File: src/rtl/sm83_pkg.sv
// Shared types and constants for the sm83 register bank: word/pair types,
// inc/dec mode encoding and the conventional register-pair indices.
package sm83_pkg;

  localparam int WORD_SIZE_DEF = 8;

  typedef logic [WORD_SIZE_DEF-1:0]   word_t;
  typedef logic [2*WORD_SIZE_DEF-1:0] pair_t;

  typedef enum logic [1:0] {
    INC_HOLD  = 2'd0,
    INC_UP    = 2'd1,
    INC_DOWN  = 2'd2,
    INC_LATCH = 2'd3
  } inc_mode_t;

  localparam int BC = 0;
  localparam int DE = 1;
  localparam int HL = 2;
  localparam int AF = 3;
  localparam int SP = 4;
  localparam int PC = 5;

endpackage

File: src/rtl/sm83_incdec.sv
// Combinational +/-1 unit for a register pair, with a wrap flag raised on
// +1 from all-ones or -1 from zero.
module sm83_incdec #(
  parameter int WIDTH = 16
) (
  input  logic [WIDTH-1:0] i_val,
  input  logic             i_down,
  output logic [WIDTH-1:0] o_val,
  output logic             o_wrap
);

  always_comb begin
    if (i_down) begin
      o_val  = i_val - WIDTH'(1);
      o_wrap = (i_val == '0);
    end else begin
      o_val  = i_val + WIDTH'(1);
      o_wrap = &i_val;
    end
  end

endmodule

File: src/rtl/sm83_regbank.sv
// Register-pair bank with address latch and two-phase inc/dec sequencer.
// Define SM83_REGBANK_ALT_EN to build the shadow (alternate) register set.
module sm83_regbank
  import sm83_pkg::*;
#(
  parameter int                   WORD_SIZE = WORD_SIZE_DEF,
  parameter int                   NUM_PAIRS = 6,
  parameter int                   AF_IDX    = AF,
  parameter logic [WORD_SIZE-1:0] FLAG_MASK = 'hF0,
  parameter int                   NUM_ALT   = 3,
  localparam int                  SEL_W     = $clog2(NUM_PAIRS),
  localparam int                  PW        = 2 * WORD_SIZE
) (
  input  logic             clk,
  input  logic             n_reset,
  input  logic [SEL_W-1:0] rd_sel,
  output logic [PW-1:0]    rd_pair,
  input  logic [SEL_W-1:0] wr_sel,
  input  logic             wr_hi_we,
  input  logic             wr_lo_we,
  input  logic [PW-1:0]    wr_data,
  input  logic             inc_start,
  input  logic [SEL_W-1:0] inc_sel,
  input  logic [1:0]       inc_mode,
  output logic             inc_busy,
  output logic             inc_carry,
  output logic [PW-1:0]    al_out,
  input  logic             alt_swap
);

  typedef enum logic {ST_IDLE, ST_WB} state_t;

  state_t           r_state, w_state_nxt;
  logic [PW-1:0]    r_pairs     [NUM_PAIRS];
  logic [PW-1:0]    w_pairs_nxt [NUM_PAIRS];
  logic [PW-1:0]    r_al;
  logic [SEL_W-1:0] r_sel;
  logic             r_down;
  logic             r_carry;
  logic [PW-1:0]    w_inc_val;
  logic             w_inc_wrap;
  logic             w_start;
  logic             w_modify;
  logic             w_do_swap;
  inc_mode_t        w_mode;

  function automatic logic sel_ok(input logic [SEL_W-1:0] s);
    return int'(s) < NUM_PAIRS;
  endfunction

  assign rd_pair   = sel_ok(rd_sel) ? r_pairs[rd_sel] : '0;
  assign inc_busy  = (r_state == ST_WB);
  assign inc_carry = r_carry;
  assign al_out    = r_al;

  assign w_mode   = inc_mode_t'(inc_mode);
  assign w_modify = (w_mode == INC_UP) || (w_mode == INC_DOWN);
  assign w_start  = inc_start && (r_state == ST_IDLE) && sel_ok(inc_sel);

  sm83_incdec #(.WIDTH(PW)) u_incdec (
    .i_val  (r_al),
    .i_down (r_down),
    .o_val  (w_inc_val),
    .o_wrap (w_inc_wrap)
  );

  // NOTE: every variable written in always_comb gets a default first, otherwise a latch is inferred.
  always_comb begin
    w_state_nxt = r_state;
    case (r_state)
      ST_IDLE: if (w_start && w_modify) w_state_nxt = ST_WB;
      ST_WB:   w_state_nxt = ST_IDLE;
      default: w_state_nxt = ST_IDLE;
    endcase
  end

`ifdef SM83_REGBANK_ALT_EN
  logic [PW-1:0] r_shadow [NUM_ALT];
  logic          r_swap_pend;

  // A swap requested during write-back waits one cycle so it never races the inc result.
  assign w_do_swap = (alt_swap || r_swap_pend) && (r_state == ST_IDLE);

  always_ff @(posedge clk or negedge n_reset) begin
    if (!n_reset) begin
      for (int i = 0; i < NUM_ALT; i++) r_shadow[i] <= '0;
      r_swap_pend <= 1'b0;
    end else begin
      if (w_do_swap) begin
        for (int i = 0; i < NUM_ALT; i++) r_shadow[i] <= r_pairs[i];
      end
      r_swap_pend <= alt_swap && (r_state == ST_WB);
    end
  end
`else
  logic w_unused_swap;
  localparam int unused_num_alt = NUM_ALT;
  assign w_unused_swap = alt_swap;
  assign w_do_swap     = 1'b0;
`endif

  // Priority, lowest first: swap, inc write-back, write port (per byte).
  always_comb begin
    for (int i = 0; i < NUM_PAIRS; i++) begin
      w_pairs_nxt[i] = r_pairs[i];
`ifdef SM83_REGBANK_ALT_EN
      if (w_do_swap && (i < NUM_ALT)) w_pairs_nxt[i] = r_shadow[i];
`endif
      if ((r_state == ST_WB) && (r_sel == SEL_W'(i))) w_pairs_nxt[i] = w_inc_val;
      if (sel_ok(wr_sel) && (wr_sel == SEL_W'(i))) begin
        if (wr_hi_we) w_pairs_nxt[i][PW-1:WORD_SIZE] = wr_data[PW-1:WORD_SIZE];
        if (wr_lo_we) w_pairs_nxt[i][WORD_SIZE-1:0] = wr_data[WORD_SIZE-1:0];
      end
      if (i == AF_IDX) w_pairs_nxt[i][WORD_SIZE-1:0] = w_pairs_nxt[i][WORD_SIZE-1:0] & FLAG_MASK;
    end
  end

  // NOTE: the register file is reset explicitly because software relies on all pairs reading 0.
  always_ff @(posedge clk or negedge n_reset) begin
    if (!n_reset) begin
      for (int i = 0; i < NUM_PAIRS; i++) r_pairs[i] <= '0;
    end else begin
      for (int i = 0; i < NUM_PAIRS; i++) r_pairs[i] <= w_pairs_nxt[i];
    end
  end

  // NOTE: sequential state uses non-blocking assignments so all registers update from pre-edge values.
  always_ff @(posedge clk or negedge n_reset) begin
    if (!n_reset) begin
      r_state <= ST_IDLE;
      r_al    <= '0;
      r_sel   <= '0;
      r_down  <= 1'b0;
      r_carry <= 1'b0;
    end else begin
      r_state <= w_state_nxt;
      if (w_start) begin
        r_al   <= r_pairs[inc_sel];
        r_sel  <= inc_sel;
        r_down <= (w_mode == INC_DOWN);
      end
      if (r_state == ST_WB) r_carry <= w_inc_wrap;
    end
  end

endmodule

File: config.mk
export PLATFORM = ihp-sg13g2
export DESIGN_NAME = sm83_regbank
export DESIGN_NICKNAME = d
export VERILOG_FILES = /design/src/rtl/sm83_pkg.sv /design/src/rtl/sm83_incdec.sv /design/src/rtl/sm83_regbank.sv
export SDC_FILE = /design/constraint.sdc
export NUM_CORES = 1
export LEC_CHECK = 0
export CAP_MARGIN = 20
export CORE_ASPECT_RATIO = 0.6
export CORE_MARGIN = 22
export CORE_UTILIZATION = 50
export CTS_CLUSTER_DIAMETER = 80
export CTS_CLUSTER_SIZE = 8
export DETAILED_ROUTE_END_ITERATION = 8
export DONT_BUFFER_PORTS = 1
export GPL_ROUTABILITY_DRIVEN = 0
export GPL_TIMING_DRIVEN = 1
export PLACE_DENSITY = 0.67
export SETUP_SLACK_MARGIN = 0.15
export SYNTH_ARGS = -nofsm -noshare
export SYNTH_HDL_FRONTEND = slang
export SYNTH_SLANG_ARGS = --single-unit
File: constraint.sdc
create_clock -name clk -period 2.4 [get_ports clk]
set_clock_uncertainty 0.2 [all_clocks]
set_input_delay 0.12 -clock clk [delete_from_list [all_inputs] [get_ports clk]]
set_output_delay 0.12 -clock clk [all_outputs]
set_load 0.01 [all_outputs]
==> results.md, run 1 <==
- Dpl cell area: 12600 sq um
- Slowest cell on the critical path: dlygate4sd3_1
- Core Box Area: about 25000 sq um
- Area leader, netlist: dfrbpq_1
- Root Buffer: buf_8
- # H-tree levels: 5
- Worst Setup Path Type: input port to flop
- Setup TNS: 0 ns
- Crit path top cell by count: dlygate4sd3_1
- CP Max Fanout: 8
- Clock-pin slew on the worst setup and hold paths: 0.02 ns
- Max-slew headroom at the worst pin: 0.811
- Mean post-synth cell area: 15.9 sq um
- Worst-path cell chain: dlygate4sd3_1, nor2b_1, dlygate4sd3_1, nand2_1, nor2_1, dlygate4sd3_1, a21oi_1, dlygate4sd3_1
- Vias in the first global route: 6698
- Failing checks: max-fanout violations
- Core Util, Final: 0.596
- Multi-input gate area: about 6700 sq um
- Gate count of the mapped netlist: around 800
- Syn-to-layout area delta: 15.1%
- WL/cell: 37.1 um
- Yosys reg bits: 114
- Starting Density: 0.518
- CP Depth: 8
- Crit path required time: 2.45 ns
- Post-synth top flop: dfrbpq_1
- # clock sinks: 114
- Yosys warns: 1
- Slew @ Worst Pin: 0.474 ns
- Final std cells w/o fill: 899
- CTS Buf Count: between 40 and 50
- Area share of the largest cell type after synthesis: 0.428
- I/O Pins: 67
- Netlist cell types: 32
- Reg2reg start: al_out[0]
- Pins Over Slew Limit: 0
- Max frequency: 465 MHz
- Hold Crit Class: input port to flop
- DRT antenna net count: 0
- Cell with the most instances after synthesis: dfrbpq_1
- Antenna violations before repair: 0
- Setup Viol. Count Final: 0
- Die H: 169 um
- Global-route wire length before repair: ~50 mm
- Layout Nets: 920
- Vias per cell: 7.50
- CP peak stage delay: 0.43 ns
- Routed WL: 33.4 mm
- Final Hold Viols: 0
- Tapcells: 0
- Max Cap Viol: 0
- Initial drt markers: roughly 470
- Max-fanout violation count: 2
- Min-delay src: wr_data[7]
- CTS max path bufs: 3
- DR vias: 6746
- Leakage: 756 nW
- Largest net degree at the start of global routing: 115
- Hold path depth: 3
- Worst EP arrival: 2.20 ns
- Post-route cell area: 15000 sq um
- Die area: 42700 sq um
- Post-Syn Nets: between 800 and 900
- Power per cell area: 520 nW/um^2
- Hold WS: 0.123 ns
- Status: finished with violations
- Dpl hpwl: 23.4 mm
- Placed cells: 781
- DRC: 0
- FF-to-FF path depth: 7
- Port Buf Inserts: 0
- Final worst path period share: 0.897
- Layout cell share with drive strength beyond 1: 0.0601
- Seq/Total Area, Yosys: 0.428
- DIE WIDTH: 253 um
- CP startpoint: wr_sel[2]
- Synth top cells by count: dfrbpq_1, a21oi_1, o21ai_1
- Row count: 32
- Setup crit end kind: flop
- Resize count post-CTS: 0
- Layout fillers: between 1000 and 1500
- Synthesized area: 13100 sq um
- Setup repair after global routing missed its margin: false
- Crit path max-delay family: buffers and inverters
- Area contributors post-synth: dfrbpq_1, mux4_1, a21oi_1
- Pre-antenna DRT Iters: 4
- Remaining global-route overflow: 0
- CTS tree: done
- Latest clock arrival within the worst-skew pair: roughly 0.37 ns
- Tot GR Track Use: 0.102
- # diodes: 0
- CP bufs+invs: 4
- FF+latch area: 5580 sq um
- Tmin final: 2.15 ns
- Startpoint types: input port
- Peak VDD IR: 23.7 mV
-- what timing repair did --
| item | 4_1_cts | 5_1_grt |
|---|---|---|
| hold buffers | 42 | 2 |
| setup endpoints to repair | 0 | 2 |
| endpoints found under the hold margin | 227 | 114 |
| setup buffers | 0 | 2 |
-- report_power, final --
| part | internal, mW | switching (mW) | total (mW) |
|---|---|---|---|
| combinational | 0.617 | 0.760 | 1.38 |
| clock | 1.99 | 0.833 | 2.82 |
| sequential | 3.27 | 0.353 | 3.62 |
| total | 5.87 | 1.95 | 7.82 |
-- logic make-up after synthesis --
| logic type | share of synthesized area |
|---|---|
| AND/OR/NAND/NOR | 0.184 |
| AO/OA/AOI/OAI | 0.193 |
| flip-flops | 0.428 |
| buffers and inverters | 0.0617 |
| multiplexers | 0.115 |
| XOR/XNOR | 0.0189 |
-- final cells by class --
cell class / instances / share of cell area
Clock buffer: 49 / 0.100
Clock inverter: 14 / 0.00507
Inverter: 11 / 0.00398
Multi-Input combinational cell: 614 / 0.443
Sequential cell: 114 / 0.372
Timing Repair Buffer: 97 / 0.0758
-- final timing paths --
kind	endpoint	slack [ns]
min	r_pairs[87]	0.12
min in group asynchronous	r_pairs[84]	0.34
max	r_pairs[55]	0.25
min reg2reg	r_pairs[30]	0.14
max in group asynchronous	al_out[10]	1.59
max reg2reg	r_pairs[55]	0.25
-- through the flow --
| step | total power, mW | setup WS (ns) |
|---|---|---|
| 2_1_floorplan | 4.54 | 0.845 |
| 3_3_place_gp | 4.77 | 0.598 |
| 3_5_place_dp | 4.83 | 0.467 |
| 4_1_cts | 7.73 | 0.204 |
| 5_1_grt | 8.08 | 0.153 |
| 6_report | 7.82 | 0.248 |
-- flip-flops by register name, summed over array words and instances (netlist names) --
name and count:
inc_carry 1, inc_busy 1, r_pairs 92, r_sel 3, r_down 1, al_out 16
-- placed cells by master (no fill, tap or decap), drive strengths merged, types with 13 or more instances in the layout --
master         n
xnor2         13
mux2          32
nand2         76
o21ai         79
nand2b        33
dfrbpq       114
mux4          24
a22oi         77
nor2          62
and2          55
nor3          13
dlygate4sd3   43
inv           25
buf          103
a21oi         93
-- routing by layer --
metal | part of all wire | vias up | routed length, um | global-route usage
Metal1 | - | 3188 | - | -
Metal2 | 0.44 | 3226 | 14700 | 0.223
Metal3 | 0.51 | 330 | 17000 | 0.187
Metal4 | 0.050 | 2 | 1660 | 0.00238
Metal5 | 0.000060 | - | 2 | 0
-- worst reg2reg max path, stage by stage (launching register included) --
cell	delay, ns
dfrbpq_1	0.31
nand3_1	0.25
nor3_1	0.19
a21oi_1	0.07
xnor2_1	0.37
a21oi_1	0.15
a21oi_1	0.09
dlygate4sd3_1	0.39
No activity file was read; power rests on OpenSTA's default activity.
==> inputs of run 2 (changes only) <==
Clock period 2.4 ns to 2.3 ns, I/O delays scaled along.
==> run 2 against run 1 <==
Net effect: the flow still finishes with violations (max-fanout violations); clock-buffer cell count is the same; critical path type is now flop to flop; core utilization is essentially flat; global-route usage shrank 0.12 points; flip-flop and latch count is the same; largest cell class unchanged; non-clock buffer count grew 2; final cell count grew 0.22%; via count shrank 1.5%; sequential power grew 4%; first-iteration DRC count grew 23%; total power grew 3.9%; setup slack gained 0.060 ns; sequential share of layout area is essentially flat.
==> results.md, run 2 (synthesis results as in run 1) <==
- Port Buf Inserts: 0
- Root Buffer: buf_8
- FF-to-FF path depth: 7
- Power per cell area: 541 nW/um^2
- I/O Pins: 67
- Status: finished with violations
- CP peak stage delay: 0.46 ns
- Reg2reg start: inc_busy
- Core Box Area: 25200 sq um
- # diodes: 0
- Dpl hpwl: roughly 23 mm
- Vias in the first global route: 6598
- CP Max Fanout: 5
- Tot GR Track Use: 0.101
- DRT antenna net count: 0
- Crit path max-delay family: buffers and inverters
- Worst Setup Path Type: flop to flop
- CTS Buf Count: a little under 50
- Clock-pin slew on the worst setup and hold paths: around 0.02 ns
- Critical Path Sink: al_out[4]
- Antenna violations before repair: 1
- R2R setup slack: just over 0.3 ns
- CTS max path bufs: 3
- DIE WIDTH: ~250 um
- Failing checks: max-fanout violations
- Starting Density: 0.518
- Die H: 169 um
- Latest clock arrival within the worst-skew pair: 0.37 ns
- Max Cap Viol: 0
- CP startpoint: inc_busy
- Pins Over Slew Limit: 0
- Global-route wire length before repair: between 40 and 50 mm
- Layout cell share with drive strength beyond 1: 0.0610
- Hold Crit Class: input port to flop
- Setup TNS: 0 ns
- DRC: 0
- Min-delay src: wr_data[7]
- Highest metal used: Metal5
- Crit path required time: approximately 2.4 ns
- Resize count post-CTS: 0
- Biggest register: r_pairs
- Leakage: ~750 nW
- CTS tree: done
- Worst-path cell chain: buf_1, nand2b_1, nor2_1, dlygate4sd3_1, nand2_1, dlygate4sd3_1, nand2_1
- Setup crit end kind: flop
- # clock sinks: roughly 110
- Max-fanout violation count: 2
- Peak VDD IR: 7.93 mV
- Syn-to-layout area delta: 15.2%
- Tapcells: 0
- CP Depth: 7
- Setup WS pre-CTS: 0.395 ns
- Routed WL: 33.0 mm
- Setup repair after global routing missed its margin: false
- DR vias: 6644
- Routed length on Metal4: approximately 1.2 mm
- # H-tree levels: 5
- Largest net degree at the start of global routing: 115
- Layout fillers: 1257
- Initial drt markers: slightly below 600
- Remaining global-route overflow: 0
- Max frequency: ~500 MHz
- Final worst path period share: 0.866
- WL/cell: 36.6 um
- Setup Viol. Count Final: 0
- Slowest cell on the critical path: dlygate4sd3_1
- Startpoint types: flop
- Commonest non-fill, non-tap cell in the layout: dfrbpq_1
- Most frequent cells in the layout: dfrbpq_1, a21oi_1, o21ai_1, a22oi_1, nand2_1
- Pre-antenna DRT Iters: 5
- R2R Path End: al_out[4]
- Slew @ Worst Pin: between 0.4 and 0.5 ns
- Metal2 WL: 14.7 mm
- Layout Nets: 922
- Largest register FFs: just over 90
- Max-slew headroom at the worst pin: 0.814
- DR WL Metal3: 16.8 mm
- Tmin final: 1.99 ns
- CP bufs+invs: 3
- Vias per cell: around 7.4
- Row count: 32
- Final Hold Viols: 0
- PnR worst setup slack: 0.308 ns
- Die area: around 43000 sq um
- Worst EP arrival: 2.04 ns
-- run 2: how the worst min path moves through the flow --
stage               cells past startpoint     endpoint  slack [ns]
floorplan                               0    al_out[0]        0.01
global placement                        2  r_pairs[16]        0.02
detailed placement                      2  r_pairs[17]        0.02
CTS                                     0  r_pairs[50]       -0.27
global route                            3  r_pairs[55]        0.10
finish                                  3  r_pairs[55]        0.11
-- run 2: final cells by class --
class,count,area [sq um],area share
Multi-Input combinational cell,614,6660,0.443
Clock inverter,14,76.2,0.00507
Timing Repair Buffer,99,1150,0.0765
Inverter,11,59.9,0.00398
Sequential cell,114,5580,0.371
Clock buffer,49,1500,0.100
-- run 2: power breakdown --
part	internal [mW]	total (mW)	switching, mW
registers	3.41	3.78	0.365
logic	0.640	1.43	0.789
clock network	2.08	2.92	0.848
-- run 2: worst reg2reg max path, stage delays in order, from the launching register on --
cell           delay [ns]
dfrbpq_1             0.19
buf_1                0.18
nand2b_1             0.21
nor2_1               0.12
dlygate4sd3_1        0.46
nand2_1              0.08
dlygate4sd3_1        0.39
nand2_1              0.03
-- run 2: repair_timing --
action	CTS	global route
endpoints found under the hold margin	227	114
hold buffers	42	2
setup buffers	0	3
endpoints found under the setup margin	0	1
-- run 2: stage by stage --
step / cells / power, mW / utilization / instance area (sq um) / hold slack, ns
after floorplan: 819 / 4.73 / - / 13100 / 0.0106
after global placement: 782 / 4.98 / 0.501 / 12600 / 0.0179
after detailed placement: 782 / 5.04 / 0.501 / 12600 / 0.0167
after CTS: 887 / 8.04 / 0.591 / 14900 / -0.267
after global routing: 901 / 8.39 / 0.597 / 15000 / 0.104
final: 901 / 8.13 / 0.597 / 15000 / 0.110
-- run 2: layer usage --
metal   track usage  vias up
Metal1            -     3195
Metal2        0.222     3158
Metal3        0.184      272
Metal4     0.000104       19
Metal5      0.00112        -
==> inputs of run 3 (changes only) <==
Settings changed: CELL_PAD_IN_SITES_DETAIL_PLACEMENT from default to 1, CELL_PAD_IN_SITES_GLOBAL_PLACEMENT from default to 1, PLACE_DENSITY 0.67 to default, PLACE_DENSITY_LB_ADDON from default to 0.1.
==> run 3 against run 2 <==
Net effect: global-route usage grew 1.3 points; critical path depth grew 3; cell area shrank 0.59%; setup slack lost 0.091 ns; final cell count shrank 0.78%; first-iteration DRC count shrank 33%; the flow finishes with violations (negative hold slack, max-fanout violations); critical path type is now input port to flop; hold slack lost 0.44 ns; total power grew 1.2%; via count grew 2.8%; flip-flop and latch count is the same.
==> results.md, run 3 (synthesis results as in run 1) <==
- Status: finished with violations
- Failing checks: negative hold slack, max-fanout violations
- Setup WS pre-CTS: approximately 0.33 ns
- Setup crit end kind: flop
- Startpoint types: input port
- Tmin final: 2.08 ns
- CTS tree: done
- GR Layer Usage Metal3: 0.204
- Peak VDD IR: 10.5 mV
- Final Hold Viols: 114
- Pre-antenna DRT Iters: 4
- Metal4 Use GR: 0.00270
- Biggest register: r_pairs
- Most frequent cells in the layout: dfrbpq_1, a21oi_1, o21ai_1, a22oi_1, nand2_1
- Max-slew headroom at the worst pin: 0.797
- # H-tree levels: 5
- Layout cell share with drive strength beyond 1: 0.0626
- Vias per cell: about 7.6
- GR Metal2 Demand/Resource: 0.252
- Hold Buf Count CTS: 41
- Setup TNS: 0 ns
- Leakage: 657 nW
- Latest clock arrival within the worst-skew pair: 0.37 ns
- Setup repair after global routing missed its margin: false
- Dpl cell area: 12600 sq um
- Port Buf Inserts: 0
- Hold WS: -0.332 ns
- Root Buffer: buf_8
- Vias in the first global route: 6904
- DRC: 0
- DIE WIDTH: 253 um
- Power per cell area: 550 nW/um^2
- CTS Buf Count: 49
- Layout fillers: 1588
- Routed WL: 37.7 mm
- CP Max Fanout: 8
- Pins Over Slew Limit: 0
- Initial drt markers: 392
- # diodes: 0
- Remaining global-route overflow: 0
- Setup Viol. Count Final: 0
- Die area: around 43000 sq um
- Commonest non-fill, non-tap cell in the layout: dfrbpq_1
- DRT antenna net count: 0
- Post-route cell area: about 15000 sq um
- I/O Pins: 67
- Die H: 169 um
- Largest register FFs: slightly above 90
- DR vias: 6827
- Largest net degree at the start of global routing: between 100 and 150
- Syn-to-layout area delta: 14.5%
- Global-route wire length before repair: approximately 54 mm
- Tapcells: 0
- PnR worst setup slack: 0.217 ns
- Dpl hpwl: between 20 and 30 mm
- Hold Crit Class: input port to async pin
- Tot GR Track Use: 0.113
- Most Crowded Layer GR: Metal2
- Core Box Area: ~25000 sq um
- Final worst path period share: 0.906
- Max Cap Viol: 0
- CTS max path bufs: 3
- Antenna violations before repair: 0
- Max-fanout violation count: 1
- # clock sinks: 114
- WL/cell: 42.2 um
- Total power draw: 8.22 mW
- Layout Nets: 915
- Worst EP arrival: 2.11 ns
- Row count: 32
- Max frequency: 480 MHz
- Worst Setup Path Type: input port to flop
- Starting Density: 0.518
- Clock-pin slew on the worst setup and hold paths: 0.03 ns
- Crit path required time: 2.33 ns
- Slew @ Worst Pin: 0.509 ns
==> run 3: what timing repair did <==
action,CTS,global route
gates resized for setup,0,3
endpoints found under the setup margin,0,9
setup buffers,0,1
endpoints found under the hold margin,227,114
==> run 3: metal layers <==
layer   routed length (um)  vias to the layer above  part of all wire
Metal2               17200                     3398              0.45
Metal1                   -                     3196                 -
Metal4                1430                        4             0.038
Metal5                  43                        -            0.0011
Metal3               19100                      229              0.51
==> run 3: area by class of cell <==
| type | instances | area [sq um] | share of cell area |
|---|---|---|---|
| multi-input combinational | 614 | 6660 | 0.446 |
| sequential | 114 | 5580 | 0.374 |
| clock buffer | 49 | 1500 | 0.101 |
| timing repair buffer | 92 | 1060 | 0.0710 |
| clock inverter | 14 | 76.2 | 0.00510 |
| inverter | 11 | 59.9 | 0.00400 |
==> run 3: path summary, 6_finish.rpt <==
path | cells past startpoint | from | end | slack [ns]
max in group asynchronous | 0 | n_reset | al_out[3] | 2.15
setup / recovery | 10 | wr_sel[0] | r_pairs[1] | 0.22
min in group clk | 1 | rd_sel[2] | rd_pair[0] | 0.12
hold reg to reg | 2 | r_sel[2] | r_sel[2] | 0.14
hold / removal | 0 | n_reset | r_pairs[57] | -0.33
setup reg to reg | 6 | r_down | r_pairs[42] | 0.26
==> run 3: stage by stage <==
stage | std cells | utilization
global placement | 781 | 0.501
CTS | 885 | 0.590
detailed placement | 781 | 0.501
finish | 894 | 0.593
floorplan | 819 | -
global route | 894 | 0.593
==> run 3: worst max-delay path, cell delays in order <==
cell           delay (ns)
dlygate4sd3_1        0.39
buf_2                0.15
nand2b_1             0.07
dlygate4sd3_1        0.39
nor2_1               0.09
dlygate4sd3_1        0.46
buf_1                0.16
buf_2                0.15
nand2_1              0.07
o21ai_1              0.06
==> run 3: power by group <==
part,internal [mW],switching (mW),total (mW)
combinational,0.644,0.840,1.48
clock,2.08,0.875,2.95
sequential,3.41,0.377,3.79
total,6.13,2.09,8.22
